### src/rtl/seq_branch_predictor.sv
// Fetch-side branch predictor: direct-mapped BTB with 2-bit saturating counters,
// misprediction detection against the EX-stage resolver, and an invalidation sweep.
module seq_branch_predictor #(
  parameter int unsigned ADDR_BIT  = 10,
  parameter int unsigned ENTRY_BIT = 4
) (
  input  logic                clk,
  input  logic                rst_n,
  input  logic [ADDR_BIT-1:0] pc_f,
  output logic                pred_taken,
  output logic [ADDR_BIT-1:0] pred_pc,
  input  logic                upd_en,
  input  logic [ADDR_BIT-1:0] upd_pc,
  input  logic                upd_is_branch,
  input  logic                upd_branched,
  input  logic                upd_jumped,
  input  logic [ADDR_BIT-1:0] upd_target,
  input  logic [ADDR_BIT-1:0] upd_pred_pc,
  output logic                mispredict,
  output logic [ADDR_BIT-1:0] fix_pc,
  input  logic                clr,
  output logic                busy,
  output logic [31:0]         stat_ctrl_cnt,
  output logic [31:0]         stat_miss_cnt
);

  localparam int unsigned ENTRIES = 2 ** ENTRY_BIT;
  localparam int unsigned TAG_BIT = ADDR_BIT - ENTRY_BIT;

  typedef enum logic {IDLE, CLEAR} state_t;

  state_t               state, state_next;
  logic [ENTRY_BIT-1:0] ptr, ptr_next;

  logic                valid  [ENTRIES];
  logic [TAG_BIT-1:0]  tag    [ENTRIES];
  logic [ADDR_BIT-1:0] target [ENTRIES];
  logic [1:0]          ctr    [ENTRIES];

  logic [ENTRY_BIT-1:0] idx, uidx;
  logic [TAG_BIT-1:0]   utag;
  logic                 hit, upd_hit, taken_act;
  logic [1:0]           ctr_inc, ctr_dec;

  // Lookup reads only registered table state: no same-cycle bypass from updates.
  always_comb begin
    idx        = pc_f[ENTRY_BIT-1:0];
    hit        = valid[idx] && (tag[idx] == pc_f[ADDR_BIT-1:ENTRY_BIT]);
    pred_taken = hit && ctr[idx][1] && (state == IDLE);
    pred_pc    = pred_taken ? target[idx] : pc_f + ADDR_BIT'(1);
  end

  always_comb begin
    taken_act  = upd_jumped | upd_branched;
    fix_pc     = taken_act ? upd_target : upd_pc + ADDR_BIT'(1);
    mispredict = upd_en && (fix_pc != upd_pred_pc);
  end

  always_comb begin
    uidx    = upd_pc[ENTRY_BIT-1:0];
    utag    = upd_pc[ADDR_BIT-1:ENTRY_BIT];
    upd_hit = valid[uidx] && (tag[uidx] == utag);
    ctr_inc = (ctr[uidx] == 2'b11) ? 2'b11 : ctr[uidx] + 2'b01;
    ctr_dec = (ctr[uidx] == 2'b00) ? 2'b00 : ctr[uidx] - 2'b01;
  end

  always_comb begin
    state_next = state;
    ptr_next   = ptr;
    unique case (state)
      IDLE: begin
        if (clr) begin
          state_next = CLEAR;
          ptr_next   = '0;
        end
      end
      CLEAR: begin
        ptr_next = ptr + ENTRY_BIT'(1);
        if (ptr == '1) state_next = IDLE;
      end
      default: state_next = IDLE;
    endcase
  end

  assign busy = (state == CLEAR);

  always_ff @(posedge clk or negedge rst_n) begin
    if (!rst_n) begin
      state <= IDLE;
      ptr   <= '0;
    end else begin
      state <= state_next;
      ptr   <= ptr_next;
    end
  end

  always_ff @(posedge clk or negedge rst_n) begin
    if (!rst_n) begin
      for (int unsigned i = 0; i < ENTRIES; i++) begin
        valid[i]  <= 1'b0;
        tag[i]    <= '0;
        target[i] <= '0;
        ctr[i]    <= '0;
      end
    end else if (state == CLEAR) begin
      valid[ptr] <= 1'b0;
    end else if (upd_en) begin
      if (upd_jumped) begin
        valid[uidx]  <= 1'b1;
        tag[uidx]    <= utag;
        target[uidx] <= upd_target;
        ctr[uidx]    <= 2'b11;
      end else if (upd_is_branch) begin
        if (upd_hit) begin
          if (upd_branched) begin
            ctr[uidx]    <= ctr_inc;
            target[uidx] <= upd_target;
          end else begin
            ctr[uidx] <= ctr_dec;
          end
        end else if (upd_branched) begin
          valid[uidx]  <= 1'b1;
          tag[uidx]    <= utag;
          target[uidx] <= upd_target;
          ctr[uidx]    <= 2'b10;
        end
      end else if (upd_hit) begin
        // A non-control instruction hitting the table means the entry is an alias.
        valid[uidx] <= 1'b0;
      end
    end
  end

  // Statistics keep counting through a sweep and are only cleared by reset.
  always_ff @(posedge clk or negedge rst_n) begin
    if (!rst_n) begin
      stat_ctrl_cnt <= '0;
      stat_miss_cnt <= '0;
    end else begin
      if (upd_en && (upd_is_branch || upd_jumped)) stat_ctrl_cnt <= stat_ctrl_cnt + 32'd1;
      if (mispredict) stat_miss_cnt <= stat_miss_cnt + 32'd1;
    end
  end

endmodule
### config.mk
export PLATFORM = asap7
export DESIGN_NAME = seq_branch_predictor
export DESIGN_NICKNAME = d
export VERILOG_FILES = /design/src/rtl/seq_branch_predictor.sv
export SDC_FILE = /design/constraint.sdc
export NUM_CORES = 1
export LEC_CHECK = 0
export BUFFER_PORTS_ARGS = -buffer_cell BUFx2_ASAP7_75t_R
export CAP_MARGIN = 20
export CORE_ASPECT_RATIO = 1.1
export CORE_UTILIZATION = 55
export CORNER = BC
export DETAILED_ROUTE_END_ITERATION = 12
export PLACE_DENSITY = 0.75
export SLEW_MARGIN = 20
export SYNTH_ARGS = -nofsm -noshare
export SYNTH_HDL_FRONTEND = slang
export SYNTH_SLANG_ARGS = --single-unit
### constraint.sdc
# times in ps, capacitances in fF
create_clock -name clk -period 510 [get_ports clk]
set_input_delay 76.5 -clock clk [delete_from_list [all_inputs] [get_ports clk]]
set_output_delay 76.5 -clock clk [all_outputs]
set_load 5 [all_outputs]
==> results of run 1 <==
## kinds of logic (layout without fill, tap and decap cells)
kind of cell | after synthesis | in the layout | share of synthesized area
AO/OA/AOI/OAI | 722 | 722 | 0.243
buffers and inverters | 365 | 404 | 0.0666
XOR/XNOR | 80 | 80 | 0.0396
AND/OR/NAND/NOR | 778 | 778 | 0.215
adder cells (fa/ha/maj) | 2 | 2 | 0.000808
other | 1 | 373 | 0.000135
flip-flops | 373 | 373 | 0.435
## registers in the layout, summed over array words and instances, names as in the netlist
register       cells
target           160
ctr               32
tag               96
stat_miss_cnt     32
valid             16
ptr                4
stat_ctrl_cnt     32
busy               1
## synth_stat cells (all sizes together) (3+ instances only)
cell | n | area, um2
AO33 | 5 | 0.729
OA33 | 5 | 0.729
XOR2 | 7 | 1.14
AO32 | 4 | 0.467
NAND2 | 183 | 16.0
AND4 | 13 | 1.33
OR3 | 106 | 9.33
OAI21 | 74 | 8.63
AO221 | 8 | 1.17
AOI211 | 14 | 2.45
XNOR2 | 73 | 11.7
NOR2 | 254 | 22.2
NOR3 | 5 | 0.802
OA22 | 14 | 2.04
OR2 | 42 | 3.67
AOI221 | 3 | 0.612
OAI22 | 10 | 1.46
OA21 | 120 | 12.2
AND2 | 100 | 8.75
AND3 | 32 | 2.80
AOI21 | 14 | 1.63
OA222 | 29 | 5.07
AOI22 | 3 | 0.437
DFFASRHQN | 373 | 141
INV | 185 | 8.14
BUF | 180 | 13.5
OA31 | 8 | 1.75
AND5 | 4 | 0.467
OR5 | 18 | 2.10
OR4 | 19 | 1.94
AO22 | 3 | 0.394
AO21 | 298 | 26.1
OA211 | 108 | 12.6
## cell type report
cell class	instances	area, um2	area share
Tie cell	373	16.3	0.0458
Multi-Input combinational cell	1582	162	0.454
Clock inverter	6	0.816	0.00229
Tap cell	188	5.48	0.0154
Timing Repair Buffer	184	14.7	0.0412
Inverter	185	8.14	0.0228
Clock buffer	29	7.55	0.0212
Sequential cell	373	141	0.397
## final timing paths
check | startpoint | endpoint | slack (ps)
max | pc_f[1] | pred_pc[3] | 21
min | rst_n | stat_miss_cnt[2]$_DFFE_PN0P_ | 2
min reg2reg | stat_ctrl_cnt[17]$_DFFE_PN0P_ | stat_ctrl_cnt[17]$_DFFE_PN0P_ | 42
max in group asynchronous | rst_n | tag[31]$_DFFE_PN0P_ | 349
min in group clk | clr | busy$_DFF_PN0_ | 25
max reg2reg | stat_miss_cnt[0]$_DFFE_PN0P_ | stat_miss_cnt[31]$_DFFE_PN0P_ | 134
## routing by layer
metal | GRT usage | share of wire | vias up
M1 | - | - | 8335
M2 | 0.320 | 0.32 | 13482
M3 | 0.295 | 0.51 | 2114
M4 | 0.0267 | 0.13 | 228
M5 | 0.0265 | 0.029 | 2
M6 | 0 | 0 | 0
M7 | 0 | 0 | -
## power by group through the flow
stage                     logic, mW  clock network (mW)  registers [mW]
final                          1.23               0.819            1.67
after global placement         1.21                   0            1.68
after global routing           1.28               0.850            1.68
after floorplan                1.08                   0            1.63
after detailed placement       1.22                   0            1.69
after CTS                      1.22               0.820            1.67
## through the flow
| stage | setup slack [ps] | hold slack, ps | power [mW] | std cells | utilization |
|---|---|---|---|---|---|
| finish | 20.6 | 1.74 | 3.72 | 2920 | 0.607 |
| global route | 16.4 | 5.67 | 3.81 | 2920 | 0.607 |
| CTS | 27.8 | 11.8 | 3.71 | 2920 | 0.607 |
| detailed placement | 28.1 | 41.7 | 2.91 | 2885 | 0.593 |
| global placement | 30.2 | 40.9 | 2.89 | 2885 | 0.593 |
| floorplan | 62.9 | 38.7 | 2.71 | 2693 | - |
## layout by cell type (no fill, tap or decap), drive strengths merged, types with 100 or more instances in the layout
cell type,count
NAND2,183
NOR2,254
OA211,108
OA21,120
OR3,106
INV,190
TIEHI,373
AO21,298
BUF,213
AND2,100
DFFASRHQN,373
==> results.sh, run 1 <==
export IMPL_clock_fmax_mhz=2040
export IMPL_dr_wl_m3_um=4180
export IMPL_seq_area_frac_synth=0.435
export IMPL_rsz0062_at_grt="no"
export IMPL_fp_dieW_um=25.2
export IMPL_first_iter_violations=702
export IMPL_power_frac_clock=0.220
export IMPL_coreArea_um2=587
export IMPL_hold_buffers=0
export IMPL_clock_skew_ps=9.84
export IMPL_cp_num_buf_inv=4
export IMPL_numCtsBuffers=20
export IMPL_switchingPower_mw=1.26
export IMPL_slowest_delay_ps=40
export IMPL_maxCapViolations=0
export IMPL_grt_use_total=0.137
export IMPL_p_per_area_nw_per_um2=10500
export IMPL_ys_ff_latch=373
export IMPL_route_detailed_wl_per_inst_um=2.78
export IMPL_grt_pass1_wl_um=12200
export IMPL_syn_area_um2=325
export IMPL_wl_m4_um=1070
export IMPL_wirelength_um=8130
export IMPL_cp_top_family="simple AND/OR/NAND/NOR gates"
export IMPL_cp_required_ps=434
export IMPL_placed_area_um2=348
export IMPL_crit_path_cell_trace="BUFx2 > INVx2 > OA211x2 > OR3x1 > OA211x2 > OR3x1 > AND4x1 > AND2x2 > NAND3x1 > INVx2 > OR3x1 > OA211x2 > OR2x2 > BUFx2"
export IMPL_ys_types=43
export IMPL_yosys_warnings=1
export IMPL_clk_pin_slew_ps=15
export IMPL_diodes=0
export IMPL_dieArea_um2=692
export IMPL_initial_utilization=0.554
export IMPL_finalHoldViolations=0
export IMPL_globalRouteOverflowTotal=0
export IMPL_tns_ps=0
export IMPL_grt_max_degree=98
export IMPL_fillCellCount=2984
export IMPL_root_buffer="BUFx8"
export IMPL_crit_slowest_cell="OA211x2"
export IMPL_port_buffers=133
export IMPL_cp_start_kind="primary input"
export IMPL_min_path_type="primary input to asynchronous set/reset pin"
export IMPL_arrival_ps=413
export IMPL_crit_fanout=20
export IMPL_rows=94
export IMPL_setup_viol=0
export IMPL_io_pins=134
export IMPL_clock_sinks=373
export IMPL_postSynthCellCount=2321
export IMPL_swShare=0.338
export IMPL_synthToLayoutAreaGrowth_pct=9.64
export IMPL_via_per_inst=8.27
export IMPL_cts_resized_gates=0
export IMPL_wl_m2_um=2640
export IMPL_status="completed"
export IMPL_firstDrtPassIters=4
export IMPL_ys_flop_type="DFFASRHQNx1"
export IMPL_p_int_mw=2.46
export IMPL_postRouteAntennaNets=0
export IMPL_ff2ff_path_depth=10
export IMPL_worst_setup_path_end_kind="primary output"
export IMPL_p_seq_frac=0.449
export IMPL_cts_path_max_buffers=3
export IMPL_drcViolationCount=0
export IMPL_post_route_period_util=0.960
export IMPL_syn_area_per_cell_um2=0.140
export IMPL_cp_depth=14
export IMPL_peakVddDrop_uv=4270
export IMPL_die_y_um=27.5
export IMPL_hpwlAfterDp_um=5740
export IMPL_clk_latency_ps=74
export IMPL_finalNetCount=2766
export IMPL_cts_setup_buffers=0
export IMPL_relSlewSlack=0.382
export IMPL_vias=24161
export IMPL_share_comb_of_total_power=0.331
export IMPL_path_class="primary input to primary output"
export IMPL_globalplace_congestion=0.620
export IMPL_leakage_nw=191
export IMPL_cts_tree="built"
export IMPL_fin_crit_ps=489
export IMPL_drive_gt1_frac=0.270
export IMPL_cts_htree_levels=1
export IMPL_fin_area_um2=356
export IMPL_async_reset_ff_frac=1.00
export IMPL_worst_pin_slew_ps=198
export IMPL_grt_pass1_vias=21137
export IMPL_maxSlewViolCount=0
Power figures use the tool's default switching activity.
==> run 2, diff against run 1 <==
- CORE_MARGIN: unset -> 2.5
- MAX_ROUTING_LAYER: unset -> M5
==> run 2 against run 1 <==
Against the previous run: final cell count down 0.27%; critical path depth up 1; sequential power about the same; critical endpoint unchanged.
==> results.sh, run 2 (synthesis results as in run 1) <==
export IMPL_post_route_period_util=0.939
export IMPL_cp_start_kind="primary input"
export IMPL_io_pins=134
export IMPL_clock_sinks=373
export IMPL_die_y_um=30.5
export IMPL_fin_crit_ps=479
export IMPL_fin_area_um2=356
export IMPL_coreArea_um2=580
export IMPL_peakVddDrop_uv=3710
export IMPL_globalRouteOverflowTotal=0
export IMPL_hpwlAfterDp_um=5900
export IMPL_vias=23706
export IMPL_first_iter_violations=731
export IMPL_p_int_mw=2.46
export IMPL_drcViolationCount=0
export IMPL_rsz0062_at_grt="no"
export IMPL_p_seq_frac=0.449
export IMPL_dpl_worst_slack_ps=46.8
export IMPL_cts_resized_gates=0
export IMPL_worst_pin_slew_ps=230
export IMPL_route_detailed_wl_per_inst_um=2.84
export IMPL_grt_pass1_wl_um=12300
export IMPL_drive_gt1_frac=0.269
export IMPL_clock_skew_ps=8.56
export IMPL_clk_pin_slew_ps=15
export IMPL_port_buffers=133
export IMPL_cts_tree="built"
export IMPL_mostFrequentLayoutCells="373 x DFFASRHQNx1, 373 x TIEHIx1, 298 x AO21x1"
export IMPL_crit_fanout=56
export IMPL_arrival_ps=403
export IMPL_crit_slowest_cell="NAND2x1"
export IMPL_relSlewSlack=0.282
export IMPL_synthToLayoutAreaGrowth_pct=9.45
export IMPL_leakage_nw=190
export IMPL_postRouteAntennaNets=0
export IMPL_finalNetCount=2759
export IMPL_diodes=0
export IMPL_globalplace_congestion=0.674
export IMPL_switchingPower_mw=1.26
export IMPL_finalHoldViolations=0
export IMPL_clk_latency_ps=72
export IMPL_placed_area_um2=347
export IMPL_setup_viol=0
export IMPL_cts_setup_buffers=0
export IMPL_min_path_type="primary input to asynchronous set/reset pin"
export IMPL_grt_max_degree=128
export IMPL_maxCapViolations=0
export IMPL_cts_htree_levels=1
export IMPL_numCtsBuffers=20
export IMPL_cp_common_cell="BUFx2"
export IMPL_rows=93
export IMPL_swShare=0.340
export IMPL_initial_utilization=0.560
export IMPL_final_util=0.613
export IMPL_wirelength_um=8280
export IMPL_slowest_delay_ps=51
export IMPL_firstDrtPassIters=6
export IMPL_grt_use_total=0.146
export IMPL_setup_slack_ps=31.0
export IMPL_largest_reg_flops=160
export IMPL_via_per_inst=8.14
export IMPL_p_per_area_nw_per_um2=10500
export IMPL_cp_required_ps=434
export IMPL_tns_ps=0
export IMPL_path_class="primary input to primary output"
export IMPL_status="completed"
export IMPL_fp_dieW_um=28.2
export IMPL_power_mw=3.72
export IMPL_root_buffer="BUFx8"
export IMPL_maxSlewViolCount=0
export IMPL_hold_buffers=0
export IMPL_hold_ws_ps=8.94
export IMPL_dieArea_um2=859
export IMPL_clock_fmax_mhz=2090
export IMPL_share_comb_of_total_power=0.332
export IMPL_power_frac_clock=0.218
export IMPL_dp_cells=2875
export IMPL_grt_pass1_vias=20800
export IMPL_worst_setup_path_end_kind="primary output"
export IMPL_reg_top3="target x160, tag x96"
export IMPL_top_register="target"
export IMPL_crit_path_cell_trace="BUFx2 > BUFx6f > NAND2x1 > OA222x2 > AOI221x1 > AO21x1 > XNOR2x2 > AND2x2 > NAND3x1 > INVx2 > BUFx3 > AND3x1 > OA21x2 > OR2x2 > BUFx2"
export IMPL_fin_cells=2912
export IMPL_cts_path_max_buffers=3
-- run 2: cell types whose count changed in the layout (fill, tap and decap cells not counted), moves of 2 or more --
cell / before / now
BUFx3: 45 / 35
BUFx8: 9 / 5
INVx3: 1 / 4
BUFx12: 1 / 3
BUFx6f: 7 / 9
-- run 2: per-layer routing --
layer	GRT usage	vias up	wire (um)
M1	-	8323	-
M6	-	0	0
M7	-	-	0
M2	0.252	13379	2710
M5	0.0208	0	238
M3	0.242	1821	4290
M4	0.0260	183	1040
-- run 2: cell type report --
type,count,area [um2]
repair buffers,177,14.4
well taps,186,5.42
multi-input cells,1582,162
flip-flops and latches,373,141
inverters,185,8.14
clock buffers,28,7.39
tie cells,373,16.3
fillers,3005,225
clock inverters,8,0.671
-- run 2: worst max-delay path: cells and delay by family --
kind / cells / cell delay [ps]
XOR/XNOR: 1 / 19
AND/OR/NAND/NOR: 5 / 114
buffers and inverters: 5 / 87
AO/OA/AOI/OAI: 4 / 84
-- run 2: power by group through the flow --
stage,combinational (mW),clock [mW],sequential [mW]
5_1_grt,1.28,0.842,1.68
3_3_place_gp,1.21,0,1.68
6_report,1.24,0.813,1.67
2_1_floorplan,1.08,0,1.63
3_5_place_dp,1.22,0,1.69
4_1_cts,1.23,0.814,1.67
-- run 2: final timing paths --
kind | end | startpoint | slack (ps) | depth (start not counted)
max | pred_pc[3] | pc_f[1] | 31 | 15
min | stat_miss_cnt[2]$_DFFE_PN0P_ | rst_n | 9 | 1
max reg2reg | stat_miss_cnt[31]$_DFFE_PN0P_ | stat_miss_cnt[1]$_DFFE_PN0P_ | 142 | 10
min reg2reg | stat_miss_cnt[31]$_DFFE_PN0P_ | stat_miss_cnt[31]$_DFFE_PN0P_ | 42 | 2
max in group asynchronous | target[144]$_DFFE_PN0P_ | rst_n | 352 | 3
min in group clk | busy$_DFF_PN0_ | clr | 21 | 2
==> run 3, diff against run 2 <==
- CTS_BUF_LIST: unset -> BUFx8_ASAP7_75t_R
==> run 3 against run 2 <==
Against the previous run: total power increased by 2.4%; maximum frequency rose by 0.67%; largest power group unchanged; flip-flop and latch count unchanged; sequential share of layout area fell by 0.28 points; die area stayed put; highest routed layer unchanged; sequential power about the same; critical endpoint unchanged.
==> results.sh, run 3 (synthesis results as in run 1) <==
export IMPL_synthToLayoutAreaGrowth_pct=10.2
export IMPL_fin_area_um2=358
export IMPL_grt_max_degree=128
export IMPL_swShare=0.333
export IMPL_hold_buffers=0
export IMPL_cts_resized_gates=0
export IMPL_reg_top3="target x160, tag x96"
export IMPL_min_path_type="primary input to asynchronous set/reset pin"
export IMPL_clock_fmax_mhz=2100
export IMPL_numCtsBuffers=43
export IMPL_route_detailed_wl_per_inst_um=2.83
export IMPL_grt_pass1_wl_um=12400
export IMPL_maxSlewViolCount=0
export IMPL_arrival_ps=399
export IMPL_mostFrequentLayoutCells="373 x DFFASRHQNx1, 373 x TIEHIx1, 298 x AO21x1"
export IMPL_rows=93
export IMPL_root_buffer="BUFx8"
export IMPL_clock_sinks=373
export IMPL_clk_latency_ps=67
export IMPL_globalRouteOverflowTotal=0
export IMPL_dieArea_um2=859
export IMPL_fin_crit_ps=476
export IMPL_wirelength_um=8350
export IMPL_cp_start_kind="primary input"
export IMPL_port_buffers=133
export IMPL_clk_pin_slew_ps=12
export IMPL_first_iter_violations=777
export IMPL_status="completed"
export IMPL_share_comb_of_total_power=0.325
export IMPL_cts_htree_levels=2
export IMPL_p_seq_frac=0.440
export IMPL_grt_pass1_vias=21071
export IMPL_dp_cells=2875
export IMPL_cp_required_ps=434
export IMPL_cts_path_max_buffers=3
export IMPL_cts_tree="built"
export IMPL_diodes=0
export IMPL_firstDrtPassIters=4
export IMPL_p_int_mw=2.54
export IMPL_grt_use_total=0.148
export IMPL_switchingPower_mw=1.27
export IMPL_maxCapViolations=0
export IMPL_hpwlAfterDp_um=5900
export IMPL_crit_fanout=70
export IMPL_top_register="target"
export IMPL_vias=24112
export IMPL_peakVddDrop_uv=2990
export IMPL_post_route_period_util=0.933
export IMPL_fin_cells=2950
export IMPL_worst_pin_slew_ps=260
export IMPL_via_per_inst=8.17
export IMPL_path_class="primary input to primary output"
export IMPL_relSlewSlack=0.187
export IMPL_largest_reg_flops=160
export IMPL_rsz0062_at_grt="no"
export IMPL_power_mw=3.81
export IMPL_postRouteAntennaNets=0
export IMPL_drcViolationCount=0
export IMPL_die_y_um=30.5
export IMPL_drive_gt1_frac=0.274
export IMPL_io_pins=134
export IMPL_p_per_area_nw_per_um2=10600
export IMPL_fp_dieW_um=28.2
export IMPL_cts_setup_buffers=0
export IMPL_clock_skew_ps=5.33
export IMPL_leakage_nw=192
export IMPL_ff2ff_path_depth=10
export IMPL_finalHoldViolations=0
export IMPL_worst_setup_path_end_kind="primary output"
export IMPL_coreArea_um2=580
export IMPL_placed_area_um2=347
export IMPL_finalNetCount=2782
export IMPL_globalplace_congestion=0.674
export IMPL_tns_ps=0
export IMPL_setup_viol=0
export IMPL_initial_utilization=0.560
export IMPL_power_frac_clock=0.235
## run 3: stage by stage
step / util / worst slack, ps / hold WS (ps)
floorplan: - / 62.9 / 38.7
global placement: 0.598 / 48.2 / 41.6
detailed placement: 0.598 / 46.8 / 42.3
CTS: 0.617 / 48.5 / 15.1
global route: 0.617 / 33.2 / 12.6
finish: 0.617 / 34.2 / 14.5
## run 3: routing by layer
layer	vias up	routed length, um	global-route usage
M1	8384	-	-
M2	13599	2720	0.251
M3	1903	4290	0.242
M4	226	1070	0.0327
M5	0	272	0.0240
M6	0	0	-
M7	-	0	-
## run 3: layout make-up
| cell class | instances | area [um2] |
|---|---|---|
| clock buffer | 55 | 9.62 |
| clock inverter | 19 | 0.991 |
| fill | 3027 | 222 |
| inverter | 185 | 8.14 |
| multi-input combinational | 1582 | 162 |
| sequential | 373 | 141 |
| tap | 186 | 5.42 |
| tie | 373 | 16.3 |
| timing repair buffer | 177 | 14.4 |
## run 3: worst max-delay path, cell delays in order
cell     delay (ps)
BUFx2            13
BUFx6f           26
NAND2x1          52
OA222x2          40
AOI21x1           7
AO21x1           17
XNOR2x2          20
AND2x2           16
NAND3x1          12
INVx2             8
BUFx3            18
NOR3x1           14
OA21x2           18
OR2x2            16
BUFx2            19
## run 3: worst paths after layout
check	from	end	slack (ps)
min reg2reg	stat_miss_cnt[31]$_DFFE_PN0P_	stat_miss_cnt[31]$_DFFE_PN0P_	43
max in group asynchronous	rst_n	target[154]$_DFFE_PN0P_	351
min	rst_n	stat_miss_cnt[2]$_DFFE_PN0P_	14
min in group clk	clr	busy$_DFF_PN0_	27
max	pc_f[0]	pred_pc[3]	34
max reg2reg	stat_miss_cnt[1]$_DFFE_PN0P_	stat_miss_cnt[31]$_DFFE_PN0P_	142
## run 3: power groups by stage
stage / logic [mW] / clock network (mW) / registers, mW
floorplan: 1.08 / 0 / 1.63
global placement: 1.21 / 0 / 1.68
detailed placement: 1.22 / 0 / 1.69
CTS: 1.23 / 0.899 / 1.67
global route: 1.28 / 0.935 / 1.69
finish: 1.24 / 0.897 / 1.67
